This design was run with modified .lib files in place of the original ASAP7 PDK's. Gate delays, capacitances and power were changed (see the excerpt below), so these are not the results of the original ASAP7. The PDK's .lef, .gds and wire RC files are unchanged.

==> src/rtl/proc_pkg.sv <==
// ============================================================================
// proc_pkg : shared widths, fetch types and reset defaults for the front end
// Rev 1.0
// ============================================================================
`default_nettype none

package proc_pkg;

    localparam int ADDR_W  = 8;
    localparam int DATA_W  = 8;
    localparam int ENTRY_W = ADDR_W + DATA_W;

    typedef logic [ADDR_W-1:0] pc_t;
    typedef logic [DATA_W-1:0] instr_t;

    typedef struct packed {
        pc_t    pc;
        instr_t instr;
    } fetch_entry_t;

    localparam pc_t RESET_PC_DEFAULT = 8'h00;

    typedef enum logic [0:0] {
        ST_FETCH = 1'b0,
        ST_STALL = 1'b1
    } fetch_state_t;

endpackage

`default_nettype wire

==> src/rtl/fetch_fifo.sv <==
// ============================================================================
// fetch_fifo : 2-entry shift FIFO of {pc, instr}; flush beats push/pop
// Rev 1.0
// ============================================================================
`default_nettype none

module fetch_fifo
    import proc_pkg::*;
(
    input  logic               clk,
    input  logic               rst_n,
    input  logic               push,
    input  logic               pop,
    input  logic               flush,
    input  logic [ENTRY_W-1:0] din,
    output logic               full,
    output logic               empty,
    output logic [ENTRY_W-1:0] head
);

    fetch_entry_t e0_q, e0_d;
    fetch_entry_t e1_q, e1_d;
    logic [1:0]   cnt_q, cnt_d;
    logic         w_pop_ok;
    logic         w_push_ok;

    assign full  = (cnt_q == 2'd2);
    assign empty = (cnt_q == 2'd0);
    assign head  = e0_q;

    assign w_pop_ok  = pop && !empty;
    assign w_push_ok = push && (!full || w_pop_ok);

    // Entry 0 is always the head; it is left untouched when the FIFO drains
    // so the head outputs keep showing the last instruction.
    always_comb begin
        e0_d  = e0_q;
        e1_d  = e1_q;
        cnt_d = cnt_q;
        if (flush) begin
            cnt_d = 2'd0;
        end else begin
            case ({w_push_ok, w_pop_ok})
                2'b10: begin
                    if (cnt_q == 2'd0) begin
                        e0_d  = din;
                        cnt_d = 2'd1;
                    end else begin
                        e1_d  = din;
                        cnt_d = 2'd2;
                    end
                end
                2'b01: begin
                    if (cnt_q == 2'd2) begin
                        e0_d = e1_q;
                    end
                    cnt_d = cnt_q - 2'd1;
                end
                2'b11: begin
                    if (cnt_q == 2'd2) begin
                        e0_d = e1_q;
                        e1_d = din;
                    end else begin
                        e0_d = din;
                    end
                end
                default: ;
            endcase
        end
    end

    always_ff @(posedge clk or negedge rst_n) begin
        if (!rst_n) begin
            e0_q  <= '0;
            e1_q  <= '0;
            cnt_q <= 2'd0;
        end else begin
            e0_q  <= e0_d;
            e1_q  <= e1_d;
            cnt_q <= cnt_d;
        end
    end

endmodule

`default_nettype wire

==> src/rtl/im_fetch.sv <==
// ============================================================================
// im_fetch : instruction fetch unit driving the IM read bus, with prefetch
// Rev 1.0
// ============================================================================
`default_nettype none

module im_fetch
    import proc_pkg::*;
#(
    parameter int                     ADDR_W      = proc_pkg::ADDR_W,
    parameter int                     DATA_W      = proc_pkg::DATA_W,
    parameter int                     WAIT_CYCLES = 1,
    parameter logic [ADDR_W-1:0]      RESET_PC    = proc_pkg::RESET_PC_DEFAULT
)
(
    input  logic              CLK,
    input  logic              RST_N,
    output logic [ADDR_W-1:0] ABUS,
    input  logic [DATA_W-1:0] DATABUS,
    output logic [DATA_W-1:0] INSTR,
    output logic [ADDR_W-1:0] PC_OUT,
    output logic              INSTR_VALID,
    input  logic              INSTR_READY,
    input  logic              BR_TAKEN,
    input  logic [ADDR_W-1:0] BR_TARGET
);

    localparam logic [3:0]        WCNT_RELOAD = 4'(WAIT_CYCLES - 1);
    localparam logic [ADDR_W-1:0] PC_INC      = 1;

    logic [ADDR_W-1:0] abus_q, abus_d;
    logic [3:0]        wcnt_q, wcnt_d;
    fetch_state_t      state_q, state_d;

    logic              w_push;
    logic              w_pop;
    logic              w_space;
    logic              w_full;
    logic              w_empty;
    fetch_entry_t      w_push_entry;
    fetch_entry_t      w_head;
    logic [ENTRY_W-1:0] w_head_raw;

    assign INSTR_VALID = !w_empty;
    assign ABUS        = abus_q;
    assign INSTR       = w_head.instr;
    assign PC_OUT      = w_head.pc;
    assign w_head      = w_head_raw;

    // A redirect kills the head, so decode's handshake in that cycle is void.
    assign w_pop        = INSTR_VALID && INSTR_READY && !BR_TAKEN;
    assign w_space      = !w_full || w_pop;
    assign w_push_entry = '{pc: abus_q, instr: DATABUS};

    always_comb begin
        abus_d  = abus_q;
        wcnt_d  = wcnt_q;
        state_d = state_q;
        w_push  = 1'b0;
        if (BR_TAKEN) begin
            abus_d  = BR_TARGET;
            wcnt_d  = WCNT_RELOAD;
            state_d = ST_FETCH;
        end else if (state_q == ST_FETCH && wcnt_q != 4'd0) begin
            wcnt_d = wcnt_q - 4'd1;
        end else if (w_space) begin
            // STALL held ABUS steady, so DATABUS is already settled here.
            w_push  = 1'b1;
            abus_d  = abus_q + PC_INC;
            wcnt_d  = WCNT_RELOAD;
            state_d = ST_FETCH;
        end else begin
            state_d = ST_STALL;
        end
    end

    always_ff @(posedge CLK or negedge RST_N) begin
        if (!RST_N) begin
            abus_q  <= RESET_PC;
            wcnt_q  <= WCNT_RELOAD;
            state_q <= ST_FETCH;
        end else begin
            abus_q  <= abus_d;
            wcnt_q  <= wcnt_d;
            state_q <= state_d;
        end
    end

    fetch_fifo u_fifo (
        .clk   (CLK),
        .rst_n (RST_N),
        .push  (w_push),
        .pop   (w_pop),
        .flush (BR_TAKEN),
        .din   (w_push_entry),
        .full  (w_full),
        .empty (w_empty),
        .head  (w_head_raw)
    );

endmodule

`default_nettype wire

==> config.mk <==
export PLATFORM = asap7
export DESIGN_NAME = im_fetch
export DESIGN_NICKNAME = d
export VERILOG_FILES = /design/src/rtl/proc_pkg.sv /design/src/rtl/fetch_fifo.sv /design/src/rtl/im_fetch.sv
export SDC_FILE = /design/constraint.sdc
export NUM_CORES = 1
export LEC_CHECK = 0
export BUFFER_PORTS_ARGS = -buffer_cell BUFx2_ASAP7_75t_R
export CAP_MARGIN = 20
export CORE_UTILIZATION = 60
export CORNER = TC
export DETAILED_ROUTE_END_ITERATION = 7
export MAX_ROUTING_LAYER = M5
export PLACE_DENSITY = 0.88
export SETUP_SLACK_MARGIN = 20.0
export SLEW_MARGIN = 40
export SYNTH_ARGS = -nofsm -noshare
export SYNTH_HDL_FRONTEND = slang
export SYNTH_HIERARCHICAL = 1
export SYNTH_MINIMUM_KEEP_SIZE = 0
export SYNTH_SLANG_ARGS = --single-unit
export TC_NLDM_LIB_FILES = /design/modified/asap7sc7p5t_AO_RVT_TT_nldm_211120.lib /design/modified/asap7sc7p5t_INVBUF_RVT_TT_nldm_220122.lib /design/modified/asap7sc7p5t_OA_RVT_TT_nldm_211120.lib /design/modified/asap7sc7p5t_SIMPLE_RVT_TT_nldm_211120.lib /design/modified/asap7sc7p5t_SEQ_RVT_TT_nldm_220123.lib
==> constraint.sdc <==
# times in ps, capacitances in fF
create_clock -name CLK -period 540 [get_ports CLK]
set_clock_uncertainty 10 [all_clocks]
set_input_delay 27 -clock CLK [delete_from_list [all_inputs] [get_ports CLK]]
set_output_delay 27 -clock CLK [all_outputs]
set_load 0.5 [all_outputs]
==> asap7_excerpts/config.mk <==
# Some lines of asap7/config.mk
# A value set with ?= is a default, which the design's own settings replace.
export DONT_USE_CELLS          = *x1p*_ASAP7* *xp*_ASAP7*
export DONT_USE_CELLS          += SDF* ICG*
export IO_PLACER_H             ?= M4
export IO_PLACER_V             ?= M5
export MIN_ROUTING_LAYER       ?= M2
export MIN_CLK_ROUTING_LAYER   ?= M4
export MAX_ROUTING_LAYER       ?= M7
==> asap7_excerpts/tech.lef <==
# Some lines of asap7/lef/asap7_tech_1x_201209.lef
LAYER M2
  TYPE ROUTING ;
  DIRECTION HORIZONTAL ;
  WIDTH 0.018 ;
  PITCH 0.045 0.036 ;
END M2
LAYER M3
  TYPE ROUTING ;
  DIRECTION VERTICAL ;
  PITCH 0.036 ;
  WIDTH 0.018 ;
END M3
LAYER M4
  TYPE ROUTING ;
  DIRECTION HORIZONTAL ;
  PITCH 0.048 ;
  WIDTH 0.024 ;
END M4
LAYER M5
  TYPE ROUTING ;
  DIRECTION VERTICAL ;
  PITCH 0.048 ;
  WIDTH 0.024 ;
END M5
LAYER M6
  TYPE ROUTING ;
  DIRECTION HORIZONTAL ;
  PITCH 0.064 ;
  WIDTH 0.032 ;
END M6
LAYER M7
  TYPE ROUTING ;
  DIRECTION VERTICAL ;
  PITCH 0.064 ;
  WIDTH 0.032 ;
  TYPE ROUTING ;
  DIRECTION VERTICAL ;
END M7
# Some lines of asap7/lef/asap7sc7p5t_28_R_1x_220121a.lef
SITE asap7sc7p5t
  CLASS CORE ;
  SIZE 0.054 BY 0.270 ;
END asap7sc7p5t
==> asap7_excerpts/setRC.tcl <==
# Some lines of asap7/setRC.tcl
# Resistance in kohm and capacitance in fF, per um of wire. Final timing uses extracted values instead.
set_layer_rc -layer M2 -resistance 4.62311E-02 -capacitance 1.84542E-01
set_layer_rc -layer M3 -resistance 3.63251E-02 -capacitance 1.53955E-01
set_layer_rc -layer M4 -resistance 2.03083E-02 -capacitance 1.89434E-01
set_layer_rc -layer M5 -resistance 1.93005E-02 -capacitance 1.71593E-01
set_layer_rc -layer M6 -resistance 1.18619E-02 -capacitance 1.76146E-01
set_layer_rc -layer M7 -resistance 1.25311E-02 -capacitance 1.47030E-01
set_wire_rc -signal -resistance 3.23151E-02 -capacitance 1.73323E-01
set_wire_rc -clock -resistance 5.13971E-02 -capacitance 1.44549E-01
==> asap7_excerpts/modified/cells.lib <==
/* modified .lib (not the original values) */
/* An excerpt, not the whole library; the values are the modified ones that the flow read. It holds,
   for a selection of cell families, the type with the most total area after synthesis (run 1). It
   also covers part of the worst setup path after layout (run 1). Some of that path's arcs have
   their delay table, with only the index points near the path's slews and loads. Further tables are
   examples, with their first few index points only. Units and nominal conditions, the same in each
   file, are given once. Other cells, attributes and tables are omitted. */
/* /design/modified/asap7sc7p5t_AO_RVT_TT_nldm_211120.lib (modified) */
library (asap7sc7p5t_AO_RVT_TT_nldm_211120) {
  delay_model : table_lookup;
  capacitive_load_unit (1,ff);
  leakage_power_unit : "1pW";
  time_unit : "1ps";
  voltage_unit : "1V";
  input_threshold_pct_fall : 50;
  input_threshold_pct_rise : 50;
  nom_voltage : 0.7;
  output_threshold_pct_fall : 50;
  output_threshold_pct_rise : 50;
  slew_lower_threshold_pct_fall : 10;
  slew_lower_threshold_pct_rise : 10;
  slew_upper_threshold_pct_fall : 90;
  slew_upper_threshold_pct_rise : 90;
  lu_table_template (delay_template_7x7_x1) {
    variable_1 : input_net_transition;
    variable_2 : total_output_net_capacitance;
  }
  power_lut_template (power_template_7x7_x1) {
    variable_1 : input_transition_time;
    variable_2 : total_output_net_capacitance;
  }
  cell (AO211x2_ASAP7_75t_R) {
    area : 0.23328;
    pin (Y) {
      direction : output;
      function : "(A1 * A2) + (B) + (C)";
      timing () {
        related_pin : "A2";
        timing_sense : positive_unate;
        timing_type : combinational;
        cell_rise (delay_template_7x7_x1) {
          index_1 ("10, 20, 40, 80");
          index_2 ("11.52, 23.04, 46.08");
          values ( \
            "42.8492, 62.4976, 101.417", \
            "44.7463, 64.4014, 103.313", \
            "48.6229, 68.2887, 107.194", \
            "54.96, 74.7123, 113.631" \
          );
        }
      }
    }
    pin (A1) {
      direction : input;
      capacitance : 0.904652;
    }
    pin (A2) {
      direction : input;
      capacitance : 0.85239;
    }
    pin (B) {
      direction : input;
      capacitance : 0.820134;
    }
    pin (C) {
      direction : input;
      capacitance : 0.859869;
    }
  }
  cell (AOI21x1_ASAP7_75t_R) {
    area : 0.11664;
    leakage_power () {
      value : 120.611;
    }
    pin (Y) {
      direction : output;
      function : "(!A1 * !B) + (!A2 * !B)";
      internal_power () {
        related_pin : "B";
        when : "(!A1 * !A2)";
        rise_power (power_template_7x7_x1) {
          index_1 ("5, 10, 20");
          index_2 ("0.36, 0.72, 1.44");
          values ( \
            "0.210535, 0.213811, 0.217809", \
            "0.205767, 0.209841, 0.213527", \
            "0.205549, 0.205499, 0.206778" \
          );
        }
      }
    }
    pin (A1) {
      direction : input;
      capacitance : 1.11252;
    }
    pin (A2) {
      direction : input;
      capacitance : 0.963289;
    }
    pin (B) {
      direction : input;
      capacitance : 1.13437;
    }
  }
}
/* /design/modified/asap7sc7p5t_INVBUF_RVT_TT_nldm_220122.lib (modified) */
library (asap7sc7p5t_INVBUF_RVT_TT_nldm_211120) {
  lu_table_template (delay_template_7x7_x1) {
    variable_1 : input_net_transition;
    variable_2 : total_output_net_capacitance;
  }
  cell (BUFx12f_ASAP7_75t_R) {
    area : 0.26244;
    leakage_power () {
      value : 646.651;
    }
    pin (Y) {
      direction : output;
      function : "A";
      timing () {
        related_pin : "A";
        timing_sense : positive_unate;
        timing_type : combinational;
        cell_rise (delay_template_7x7_x1) {
          index_1 ("5, 10");
          index_2 ("5.76, 11.52, 23.04");
          values ( \
            "8.20055, 9.59861, 12.0268", \
            "9.15894, 10.5554, 12.9862" \
          );
        }
      }
    }
    pin (A) {
      direction : input;
      capacitance : 2.36631;
    }
  }
  cell (INVx1_ASAP7_75t_R) {
    area : 0.04374;
    leakage_power () {
      value : 53.7167;
    }
    pin (Y) {
      direction : output;
      function : "!A";
      timing () {
        related_pin : "A";
        timing_sense : negative_unate;
        timing_type : combinational;
        cell_rise (delay_template_7x7_x1) {
          index_1 ("5, 10");
          index_2 ("1.44, 2.88, 5.76");
          values ( \
            "5.5111, 8.72228, 15.1063", \
            "6.5049, 9.69522, 16.0933" \
          );
        }
      }
    }
    pin (A) {
      direction : input;
      capacitance : 0.68812;
    }
  }
}
/* /design/modified/asap7sc7p5t_OA_RVT_TT_nldm_211120.lib (modified) */
library (asap7sc7p5t_OA_RVT_TT_nldm_211120) {
  lu_table_template (delay_template_7x7_x1) {
    variable_1 : input_net_transition;
    variable_2 : total_output_net_capacitance;
  }
  cell (OA211x2_ASAP7_75t_R) {
    area : 0.11664;
    leakage_power () {
      value : 228.162;
    }
    pin (Y) {
      direction : output;
      function : "(A1 * B * C) + (A2 * B * C)";
      timing () {
        related_pin : "A1";
        timing_sense : positive_unate;
        timing_type : combinational;
        cell_rise (delay_template_7x7_x1) {
          index_1 ("5, 10");
          index_2 ("1.44, 2.88");
          values ( \
            "13.8061, 16.0032", \
            "14.5455, 16.7455" \
          );
        }
      }
    }
    pin (A1) {
      direction : input;
      capacitance : 0.624758;
    }
    pin (A2) {
      direction : input;
      capacitance : 0.661642;
    }
    pin (B) {
      direction : input;
      capacitance : 0.504079;
    }
    pin (C) {
      direction : input;
      capacitance : 0.517701;
    }
  }
}
/* /design/modified/asap7sc7p5t_SIMPLE_RVT_TT_nldm_211120.lib (modified) */
library (asap7sc7p5t_SIMPLE_RVT_TT_nldm_211120) {
  lu_table_template (delay_template_7x7_x1) {
    variable_1 : input_net_transition;
    variable_2 : total_output_net_capacitance;
  }
  power_lut_template (power_template_7x7_x1) {
    variable_1 : input_transition_time;
    variable_2 : total_output_net_capacitance;
  }
  cell (AND3x4_ASAP7_75t_R) {
    area : 0.20412;
    pin (Y) {
      direction : output;
      function : "(A * B * C)";
      timing () {
        related_pin : "A";
        timing_sense : positive_unate;
        timing_type : combinational;
        cell_rise (delay_template_7x7_x1) {
          index_1 ("20, 40");
          index_2 ("2.88, 5.76");
          values ( \
            "16.0316, 18.3018", \
            "19.0126, 21.2559" \
          );
        }
      }
    }
    pin (A) {
      direction : input;
      capacitance : 1.1342;
    }
    pin (B) {
      direction : input;
      capacitance : 1.08624;
    }
    pin (C) {
      direction : input;
      capacitance : 1.12266;
    }
  }
  cell (AND4x1_ASAP7_75t_R) {
    area : 0.10206;
    leakage_power () {
      value : 114.238;
    }
    pin (Y) {
      direction : output;
      function : "(A * B * C * D)";
      timing () {
        related_pin : "C";
        timing_sense : positive_unate;
        timing_type : combinational;
        cell_rise (delay_template_7x7_x1) {
          index_1 ("5, 10");
          index_2 ("0.72, 1.44, 2.88");
          values ( \
            "15.7263, 17.9736, 21.7416", \
            "16.2805, 18.521, 22.2909" \
          );
        }
      }
    }
    pin (A) {
      direction : input;
      capacitance : 0.677867;
    }
    pin (B) {
      direction : input;
      capacitance : 0.629874;
    }
    pin (C) {
      direction : input;
      capacitance : 0.626207;
    }
    pin (D) {
      direction : input;
      capacitance : 0.647268;
    }
  }
  cell (NAND2x1_ASAP7_75t_R) {
    area : 0.08748;
    leakage_power () {
      value : 71.1637;
    }
    pin (Y) {
      direction : output;
      function : "(!A) + (!B)";
      timing () {
        related_pin : "A";
        timing_sense : negative_unate;
        timing_type : combinational;
        cell_rise (delay_template_7x7_x1) {
          index_1 ("5, 10, 20");
          index_2 ("0.72, 1.44");
          values ( \
            "5.29232, 6.80406", \
            "6.16717, 7.72854", \
            "8.03286, 9.5648" \
          );
        }
      }
      internal_power () {
        related_pin : "B";
        rise_power (power_template_7x7_x1) {
          index_1 ("5, 10");
          index_2 ("0.72, 1.44, 2.88");
          values ( \
            "0.137665, 0.143142, 0.147577", \
            "0.13225, 0.13654, 0.141503" \
          );
        }
      }
    }
    pin (A) {
      direction : input;
      capacitance : 1.26743;
    }
    pin (B) {
      direction : input;
      capacitance : 1.26762;
    }
  }
  cell (NOR2x1_ASAP7_75t_R) {
    area : 0.08748;
    leakage_power () {
      value : 79.6009;
    }
    pin (Y) {
      direction : output;
      function : "(!A * !B)";
      timing () {
        related_pin : "A";
        timing_sense : negative_unate;
        timing_type : combinational;
        cell_rise (delay_template_7x7_x1) {
          index_1 ("5, 10");
          index_2 ("0.72, 1.44, 2.88");
          values ( \
            "6.55228, 8.53302, 12.4351", \
            "7.6138, 9.61018, 13.5326" \
          );
        }
      }
    }
    pin (A) {
      direction : input;
      capacitance : 0.881197;
    }
    pin (B) {
      direction : input;
      capacitance : 0.895118;
    }
  }
  cell (OR2x2_ASAP7_75t_R) {
    area : 0.08748;
    leakage_power () {
      value : 159.197;
    }
    pin (Y) {
      direction : output;
      function : "(A) + (B)";
    }
    pin (A) {
      direction : input;
      capacitance : 0.658732;
    }
    pin (B) {
      direction : input;
      capacitance : 0.676993;
    }
  }
  cell (OR3x1_ASAP7_75t_R) {
    area : 0.08748;
    pin (Y) {
      direction : output;
      function : "(A) + (B) + (C)";
      timing () {
        related_pin : "B";
        timing_sense : positive_unate;
        timing_type : combinational;
        cell_fall (delay_template_7x7_x1) {
          index_1 ("40, 80, 160");
          index_2 ("0.72, 1.44, 2.88");
          values ( \
            "21.6223, 23.8371, 27.4868", \
            "25.7366, 28.0644, 31.8424", \
            "31.845, 34.3338, 38.2931" \
          );
        }
      }
    }
    pin (A) {
      direction : input;
      capacitance : 0.768962;
    }
    pin (B) {
      direction : input;
      capacitance : 0.718981;
    }
    pin (C) {
      direction : input;
      capacitance : 0.719352;
    }
  }
  cell (TIEHIx1_ASAP7_75t_R) {
    area : 0.04374;
    leakage_power () {
      value : 0.780381;
    }
    pin (H) {
      direction : output;
      function : "1";
    }
  }
  cell (XNOR2x2_ASAP7_75t_R) {
    area : 0.16038;
    leakage_power () {
      value : 172.672;
    }
    pin (Y) {
      direction : output;
      function : "(A * B) + (!A * !B)";
      timing () {
        related_pin : "A";
        timing_sense : positive_unate;
        timing_type : combinational;
        when : "B";
        cell_rise (delay_template_7x7_x1) {
          index_1 ("5, 10");
          index_2 ("1.44, 2.88, 5.76");
          values ( \
            "13.183, 15.4078, 19.2286", \
            "13.8781, 16.1026, 19.9241" \
          );
        }
      }
    }
    pin (A) {
      direction : input;
      capacitance : 0.972655;
    }
    pin (B) {
      direction : input;
      capacitance : 0.940348;
    }
  }
}
/* /design/modified/asap7sc7p5t_SEQ_RVT_TT_nldm_220123.lib (modified) */
library (asap7sc7p5t_SEQ_RVT_TT_nldm_220123) {
  lu_table_template (delay_template_7x7) {
    variable_1 : input_net_transition;
    variable_2 : total_output_net_capacitance;
  }
  power_lut_template (passive_power_template_7x1) {
    variable_1 : input_transition_time;
  }
  cell (DFFASRHQNx1_ASAP7_75t_R) {
    area : 0.37908;
    leakage_power () {
      value : 216.416;
    }
    pin (QN) {
      direction : output;
      function : "IQN";
      timing () {
        related_pin : "CLK";
        timing_sense : non_unate;
        timing_type : rising_edge;
        cell_rise (delay_template_7x7) {
          index_1 ("20, 40");
          index_2 ("5.76, 11.52, 23.04");
          values ( \
            "44.6244, 57.5029, 81.8018", \
            "47.5808, 60.4465, 84.8286" \
          );
        }
      }
    }
    pin (CLK) {
      direction : input;
      capacitance : 0.495302;
      internal_power () {
        when : "(!D * !RESETN * !SETN * !QN)";
        rise_power (passive_power_template_7x1) {
          index_1 ("5, 10");
          values ( \
            "0.272354, 0.26939" \
          );
        }
      }
    }
    pin (D) {
      direction : input;
      capacitance : 0.600997;
    }
    pin (RESETN) {
      direction : input;
      capacitance : 0.791575;
    }
    pin (SETN) {
      direction : input;
      capacitance : 1.15501;
    }
    ff (IQN,IQNN) {
      clear : "!SETN";
      clocked_on : "CLK";
      next_state : "!D";
      preset : "!RESETN";
    }
  }
}
# results with the modified .lib
* After elaboration in Yosys (flattened, before gate mapping) *
Cells that the tools add are included.

storage, ports and cells
  bits in registers = 47
  input port bits = 20
  output and inout port bits = 25

cells by class
  equal/unequal tests = 9
  reduce and logical (&&, ||, !) cells = 20
  mux-type cells = 22
  bitwise logic cells = 2
  $add $sub $neg = 3

operators with widths
  kind                                                                     number
  16-bit two-way mux                                                       5
  16-bit case mux with 3 select lines                                      1
  16-bit case mux with 2 select lines                                      1
  8-bit two-way mux                                                        3
  4-bit two-way mux                                                        3
  3-bit nonzero test                                                       3
  8-bit by 1-bit adder with 8-bit output, second input constant            1
  4-bit AND reduction                                                      2
  2-bit == test, second input constant                                     3
  1-bit two-way mux                                                        6
  2-bit by 1-bit inequality test with 1-bit output, second input constant  3
  1-bit logical AND                                                        5
  2-bit two-way mux                                                        2
  2-bit inequality test, second input constant                             2
  2-bit case mux with 2 select lines                                       1
  2-bit nonzero test                                                       2
  4-bit nonzero test                                                       1
  4-bit by 1-bit subtractor with 4-bit output, second input constant       1
  1-bit zero test                                                          3
  2-bit by 1-bit == test with 1-bit output, second input constant          1
  2-bit zero test                                                          1
  1-bit logical OR                                                         2
  1-bit inverter                                                           2
  2-bit AND reduction                                                      1
  2-bit by 1-bit subtractor with 2-bit output, second input constant       1

* Logic depth before layout (Yosys ltp) *
Gate-level depths: netlist (run 1).

  word-level depth = 12
  mapped depth = 12
  gate-level depth less buffers = 10

* By module *
Netlist (run 1), hierarchy kept.

by module, submodules not included
  module      instances  area an instance (um^2)  cells each
  fetch_fifo  1          26.754                   183
  im_fetch    1          13.661                   103

* Worst setup path after synthesis (run 1) *
OpenSTA, ideal clock, no wires.

  path type = register to register
  from = register wcnt_q[0]
  to = register u_fifo.e0_q, in the netlist u_fifo/head[10]
  library setup time = 10.5 ps
  cell stages (with the launch flop) = 13
  path buffers = 3
  clock period less this slack = 232.5 ps
  arrival = 212.0 ps
  path slack = 307.5 ps
  cells stage by stage = DFFASRHQNx1 -> AND3x4 -> AOI21x1 -> BUFx3 -> OR3x1 -> INVx1 -> AND2x4 -> AO21x1 -> AO22x2 -> BUFx6f -> BUFx12f -> AND4x1 -> AOI21x1

on the way
  word-level cells in the longest chain between the ends = 8
  elaborated cells between the ends (all ways) = 13

RTL lines
  what                                                                                                     line              text
  start: declaration                                                                                       im_fetch.sv:32    logic [3:0] wcnt_q, wcnt_d;
  start signal: assignment                                                                                 im_fetch.sv:84    wcnt_q <= wcnt_d;
  4-bit nonzero test (*)                                                                                   im_fetch.sv:64    end else if (state_q == ST_FETCH && wcnt_q != 4'd0) begin
  1-bit logical AND (*)                                                                                    im_fetch.sv:64
  1-bit two-way mux (*)                                                                                    im_fetch.sv:64
  1-bit two-way mux (*)                                                                                    im_fetch.sv:60    if (BR_TAKEN) begin
  via w_push                                                                                               im_fetch.sv:35    logic w_push;
  1-bit logical AND (*)                                                                                    fetch_fifo.sv:32  assign w_push_ok = push && (!full || w_pop_ok);
  2-bit by 1-bit == test with 1-bit output or 2-bit == test (tied branches)                                fetch_fifo.sv:43  case ({w_push_ok, w_pop_ok})
  2-bit by 1-bit inequality test with 1-bit output (no source line) or 3-bit nonzero test (tied branches)  n/a
  4-bit AND reduction (no source line)                                                                     n/a
  end signal: assignment                                                                                   fetch_fifo.sv:74  e0_q <= '0;
  end signal: assignment                                                                                   fetch_fifo.sv:78  e0_q <= e0_d;
  end: declaration                                                                                         fetch_fifo.sv:21  fetch_entry_t e0_q, e0_d;

The timed path passes the listed nets; every way through them passes the cells marked *.
A chain may end at the register's enable or synchronous reset.

* Final worst setup path (run 1) *
  from = register wcnt_q[0]
  to = register u_fifo.e0_q, in the netlist u_fifo/head[9]

The elaborated chain is that of the path after synthesis.

* The excerpt's cells in the synthesized netlist (run 1) *
cells by type
  cell type                      number  area (um^2)
  DFFASRHQNx1                    47      17.817
  AOI21x1                        21      2.449
  NAND2x1                        25      2.187
  NOR2x1                         20      1.750
  INVx1                          38      1.662
  OR2x2                          19      1.662
  AND4x1                         14      1.429
  OA211x2                        7       0.816
  OR3x1                          7       0.612
  BUFx12f                        2       0.525
  AO211x2                        1       0.233
  AND3x4                         1       0.204
  XNOR2x2                        1       0.160
  TIEHIx1                        2       0.087
  types not in the excerpt (25)  81      8.821
  all cells                      286     40.416

* Cell delays on the worst setup path of the routed design (run 1) *
With extracted wires. A load is pins plus wire; the timer also models wire resistance, so a delay can differ from the table's value at that load.

start of the path
  path type = register to register
  clock arrival at the launching flip-flop = 30.6 ps

arcs
  cell type    timing arc  transitions  wire delay to the input (ps)  slew at the input (ps)  fanout  output load (fF)  cell delay (ps)
  DFFASRHQNx1  CLK->QN     rise->rise   0.0                           25.2                    5       5.83              45.3
  AND3x4       A->Y        rise->rise   0.5                           34.8                    4       3.25              18.5
  AOI21x1      A2->Y       rise->fall   0.2                           8.4                     16      14.73             40.2
  OR3x1        B->Y        fall->fall   2.9                           86.1                    1       0.77              26.3
  INVx1        A->Y        fall->rise   0.1                           8.4                     6       5.33              14.7
  AO211x2      A2->Y       rise->rise   0.3                           28.7                    32      35.13             78.3
  OR2x2        B->Y        rise->rise   16.6                          155.8                   1       0.75              26.9
  AND4x1       C->Y        rise->rise   0.1                           8.0                     1       1.23              17.6
  AOI21x1      B->Y        rise->fall   0.1                           11.1                    1       0.67              7.2

at the end point
  arrival = 326.4 ps
  required time = 556.4 ps
  path slack = 230.1 ps

# results with the modified .lib
==> flow_metrics.tcl, run 1 <==
set metrics [dict create \
    total_congestion_overflow 0 \
    postSynthAreaPerCell_um2 0.141 \
    post_cts_hold_buffer_count 0 \
    synth_seq_cells 47 \
    final.period_utilization_pct 57.4 \
    timing.setup.critical_path_class "flop to flop" \
    die_height_um 10.2 \
    reg2reg_to "u_fifo/head[9]$_DFFE_PN0P_" \
    insertedDiodeCount 0 \
    yosysSeqAreaShare_pct 44.1 \
    cts_tree "done" \
    grt_pass1_vias 2615 \
    postCtsResizedCells 0 \
    p_leak_nw 27.2 \
    rsz_0062_raised_after_global_routing "no" \
    finalWirelength_um 689 \
    power_density_mw_per_mm2 10900 \
    hold_start "BR_TARGET[0]" \
    asyncSetResetFlopFracSynth_pct 100 \
    routed-via-count 2805 \
    timing.hold.worst.class "primary input to flop" \
    startpoint_of_the_worst_slack_reg_to_reg_timing_path "wcnt_q[0]$_DFFE_PN0P_" \
    postRouteAntennaNets 0 \
    worst_ir_drop_vdd_v 0.00229 \
    run_status "complete, no violations" \
    reg2reg_slack_ps 230 \
    routedWlPerCell_um 1.62 \
    synth.top_cells.by_count "DFFASRHQNx1 (47), INVx1 (38), NAND2x1 (25), AO21x1 (21), AOI21x1 (21)" \
    post-synth-top-count-cell "DFFASRHQNx1" \
    htree_num_levels 2 \
    fmax_ghz 3.23 \
    cts.path.max_buffers 2 \
    hold_viol 0 \
    synth_top_area_share_pct 44.1 \
    final.min_clock_period_ps 310 \
    preCtsSetupSlack_ps 243 \
    tns_ps 0 \
    crit_start "wcnt_q[0]$_DFFE_PN0P_" \
    netlist_instances 286 \
    min_delay_worst_endpoint "ABUS[0]$_DFFE_PN0P_" \
    io_buffers 44 \
    max_slew.worst_pin.slew_ps 156 \
    timing.critical_path.to_type "flop" \
    design.die.area_um2 104 \
    avgViaCountPerCell 6.60 \
    drv.max_cap_violation_count 0 \
    n_fill_cell 359 \
    yosys-top-cells-area "DFFASRHQNx1 (44%), AOI21x1 (6.1%), NAND2x1 (5.4%)" \
    clk_latency_ps 31 \
    first_pass_grt_wire_length_mm 1.17 \
    drc 0 \
    synth.cell_area_um2 40.4 \
    share_of_cells_above_drive_strength_1_pct 29.0 \
    cts_setup_buffers 0 \
    ctsRootBufferMaster "BUFx2" \
    cp.arrival_ps 326 \
    timing.slew.headroom_pct 51.3 \
    grt_max_degree 48 \
    gp_congestion 0.548 \
    synthDistinctLibCells 39 \
    final_core_utilization_pct 69.4 \
    design.final.nets 384 \
    die_outline_width_um 10.2 \
    clk_sink_count 47 \
    post-route-cell-area_um2 45.9 \
    hold_ws_ps 2.51 \
    worst_slack_ps 230 \
    final_hpwl_dp_um 492 \
    reg2reg_depth 8 \
    dp_area_um2 45.3 \
    synth-main-ff-cell "DFFASRHQNx1" \
    inserted_clock_buffers 5 \
    core_region_area_um2 66.0 \
    floorplan.initialDensity_pct 61.2 \
    worst_setup_path_start_kind "flop" \
    first_pass_drt_iterations 3 \
    post-synth-top-area-cell "DFFASRHQNx1" \
    cts.reportedPaths.clkPinSlew_ps 25 \
    critical_path_peak_fanout 32 \
    ys_warn_count 33 \
    hold_depth 2 \
    timing.final.setup_violations 0 \
    grt_util_all_layers_pct 11.2 \
    area_delta_synth_final_pct 13.5 \
    io_pins 45 \
    placement_rows 30 \
    worst_ep_required_time_ps 556 \
    drtIter0Drc 55 \
    drv_slew 0 \
]
-- worst max-delay path by stage --
stage                             endpoint  cells past startpoint
6_report        u_fifo/head[9]$_DFFE_PN0P_                      8
5_1_grt        u_fifo/head[10]$_DFFE_PN0P_                      8
4_1_cts        u_fifo/head[12]$_DFFE_PN0P_                      8
3_5_place_dp    u_fifo/head[8]$_DFFE_PN0P_                      8
3_3_place_gp   u_fifo/head[10]$_DFFE_PN0P_                      8
2_1_floorplan  u_fifo/head[10]$_DFFE_PN0P_                     12
-- metal layers --
layer	routed length [um]	share of wire, %	vias up	track usage [%]
M4	57	8.3	30	2.28
M1	-	-	1067	-
M6	0	0	0	-
M2	237	34	1551	18.9
M3	366	53	157	18.3
M5	26	3.8	0	2.38
M7	0	0	-	-
-- kinds of logic (layout without fill, tap and decap cells) --
kind of cell / count (synthesis) / in the layout / synth area share, %
other cells: 2 / 47 / 0.216
simple gates: 113 / 113 / 26.4
flops: 47 / 47 / 44.1
buf+inv: 57 / 91 / 9.38
xor+xnor: 1 / 1 / 0.397
compound gates: 66 / 66 / 19.5
-- final cells by class --
| type | instances | area [um2] | area share [%] |
|---|---|---|---|
| timing repair buffer | 44 | 3.21 | 7.00 |
| tap | 60 | 1.75 | 3.82 |
| tie | 47 | 2.06 | 4.48 |
| clock buffer | 5 | 0.365 | 0.795 |
| sequential | 47 | 17.8 | 38.9 |
| multi-input combinational | 180 | 18.7 | 40.8 |
| clock inverter | 3 | 0.219 | 0.477 |
| inverter | 39 | 1.72 | 3.75 |
-- report_power, final --
part	switching, mW	internal, mW	leakage [nW]
logic	0.138	0.0909	20.4
clock network	0.0363	0.00743	0.511
registers	0.0497	0.177	6.29
total	0.224	0.275	27.2
-- critical path: stages, from the launching register on --
cell and delay, ps:
DFFASRHQNx1 45, AND3x4 18, AOI21x1 40, OR3x1 26
INVx1 15, AO211x2 78, OR2x2 27, AND4x1 18
AOI21x1 7
-- cells in the final DEF, fill, tap and decap left out, drive strengths merged --
cell type	netlist	final
BUF	18	49
DFFASRHQN	47	47
TIEHI	2	47
INV	39	42
NAND2	26	26
AOI21	21	21
AO21	21	21
NOR2	20	20
OR2	19	19
AND4	17	17
AND2	10	10
OR3	7	7
OA211	7	7
AND3	5	5
OR4	5	5
OR5	4	4
OAI22	3	3
OA22	2	2
OA21	2	2
OA221	2	2
AO32	2	2
OA31	1	1
AO31	1	1
OAI21	1	1
AOI221	1	1
AO22	1	1
AO211	1	1
XNOR2	1	1
-- sequential cells by signal, summed over array words and instances, names as in the netlist --
| signal | count |
|---|---|
| u_fifo/e1_q | 16 |
| u_fifo/head | 16 |
| ABUS | 8 |
| wcnt_q | 4 |
| u_fifo/cnt_q | 2 |
| state_q | 1 |
-- per-stage QoR --
stage | instances | power (mW)
after detailed placement | 417 | 0.459
after floorplan | 331 | 0.426
after global routing | 425 | 0.520
final | 425 | 0.499
after global placement | 417 | 0.452
after CTS | 425 | 0.500
Power figures use the tool's default switching activity.
==> inputs of run 2 (changes only) <==
- CORE_UTILIZATION: 60 -> 58
- PLACE_DENSITY: 0.88 -> 0.86
- clock period: 540 -> 310 ps (I/O delays scaled with it)
# results with the modified .lib
==> flow_metrics.tcl, run 2 (synthesis gave the netlist of run 1 again) <==
set metrics [dict create \
    timing.slew.headroom_pct 61.3 \
    routed.top_layer "M5" \
    mostFrequentLayoutCells "BUFx2 (68), DFFASRHQNx1 (47), TIEHIx1 (47)" \
    avgViaCountPerCell 6.48 \
    timing.setup.critical_path_class "flop to flop" \
    reg2reg_slack_ps 46 \
    placement_rows 30 \
    report.power.total_mw 0.877 \
    gp_congestion 0.537 \
    hold_viol 0 \
    final_core_utilization_pct 70.8 \
    die_height_um 10.3 \
    worst_ep_required_time_ps 320 \
    finalWirelength_um 720 \
    max_slew.worst_pin.slew_ps 124 \
    cts.path.max_buffers 2 \
    core_region_area_um2 67.4 \
    p_leak_nw 28.9 \
    worst_ir_drop_vdd_v 0.00436 \
    cts_setup_buffers 0 \
    power_density_mw_per_mm2 18400 \
    timing.hold.worst.class "primary input to flop" \
    total_congestion_overflow 0 \
    drv_slew 0 \
    grt_util_all_layers_pct 11.0 \
    first_pass_grt_wire_length_mm 1.21 \
    final_hpwl_dp_um 503 \
    cts_tree "done" \
    critical_path_peak_fanout 17 \
    hold_ws_ps 1.41 \
    fmax_ghz 3.79 \
    timing.critical_path.to_type "flop" \
    final.period_utilization_pct 85.1 \
    worst_setup_path_start_kind "flop" \
    first_pass_drt_iterations 3 \
    grt_pass1_vias 2693 \
    htree_num_levels 2 \
    clk_latency_ps 31 \
    design.final.nets 407 \
    rsz_0062_raised_after_global_routing "no" \
    clk_sink_count 47 \
    ctsRootBufferMaster "BUFx2" \
    postRouteAntennaNets 0 \
    design.die.area_um2 107 \
    io_pins 45 \
    tns_ps 0 \
    mostFrequentLayoutCell "BUFx2" \
    die_outline_width_um 10.3 \
    drc 0 \
    inserted_clock_buffers 5 \
    cp.arrival_ps 273 \
    wirelength_m2_um 265 \
    grt_max_degree 48 \
    floorplan.initialDensity_pct 60.0 \
    run_status "complete, no violations" \
    cts.reportedPaths.clkPinSlew_ps 25 \
    insertedDiodeCount 0 \
    final.min_clock_period_ps 264 \
    m3_wirelength_um 374 \
    share_of_cells_above_drive_strength_1_pct 33.2 \
    timing.final.setup_violations 0 \
    routed-via-count 2902 \
    drtIter0Drc 101 \
    area_delta_synth_final_pct 17.9 \
    drv.max_cap_violation_count 0 \
    routedWlPerCell_um 1.61 \
    wl_m4_um 52 \
    io_buffers 44 \
]
[run 2: critical path, cell delays in order (launching register included)]
cell and delay [ps]:
DFFASRHQNx1 45, INVx1 12, AND2x2 12, OA31x2 22, OR3x1 19, INVx1 15, AND2x4 13, AO21x1 11
AO22x2 43, NAND2x2 22, AOI21x1 16
[run 2: what timing repair did]
item | in CTS | in global routing
endpoints found under the setup margin | 0 | 0
hold buffers | 15 | 4
resized for setup | 0 | 0
endpoints found under the hold margin | 10 | 4
[run 2: worst paths after layout]
kind / startpoint / end / cells after the start
min reg2reg: u_fifo/head[7]$_DFFE_PN0P_ / u_fifo/head[7]$_DFFE_PN0P_ / 1
max in group asynchronous: RST_N / u_fifo/e1_q[12]$_DFFE_PN0P_ / 1
max: u_fifo/cnt_q[1]$_DFFE_PN0P_ / u_fifo/head[11]$_DFFE_PN0P_ / 10
min in group asynchronous: RST_N / u_fifo/e1_q[15]$_DFFE_PN0P_ / 1
min: BR_TARGET[4] / ABUS[4]$_DFFE_PN0P_ / 4
max reg2reg: u_fifo/cnt_q[1]$_DFFE_PN0P_ / u_fifo/head[11]$_DFFE_PN0P_ / 10
[run 2: stage by stage]
| step | setup WS (ps) | std cells | instance area [um2] |
|---|---|---|---|
| CTS | 53.1 | 444 | 47.4 |
| detailed placement | 56.0 | 421 | 45.7 |
| finish | 46.3 | 448 | 47.7 |
| global route | 41.2 | 448 | 47.7 |
| floorplan | 77.5 | 331 | 42.4 |
| global placement | 60.6 | 421 | 45.7 |
[run 2: cell type report]
class	instances	area, um2
Fill cell	358	19.7
Multi-Input combinational cell	180	18.7
Sequential cell	47	17.8
Timing Repair Buffer	67	5.00
Tie cell	47	2.06
Tap cell	60	1.75
Inverter	39	1.72
Clock buffer	5	0.365
Clock inverter	3	0.233
[run 2: where the power goes]
part           switching (mW)  internal, mW
Clock                  0.0634        0.0134
Combinational           0.242         0.163
Sequential             0.0873         0.308
[run 2: routing by layer]
metal | global-route usage (%) | vias to the layer above
M7 | - | -
M6 | - | 0
M5 | 2.55 | 0
M4 | 2.12 | 33
M3 | 17.9 | 170
M2 | 18.5 | 1586
M1 | - | 1113
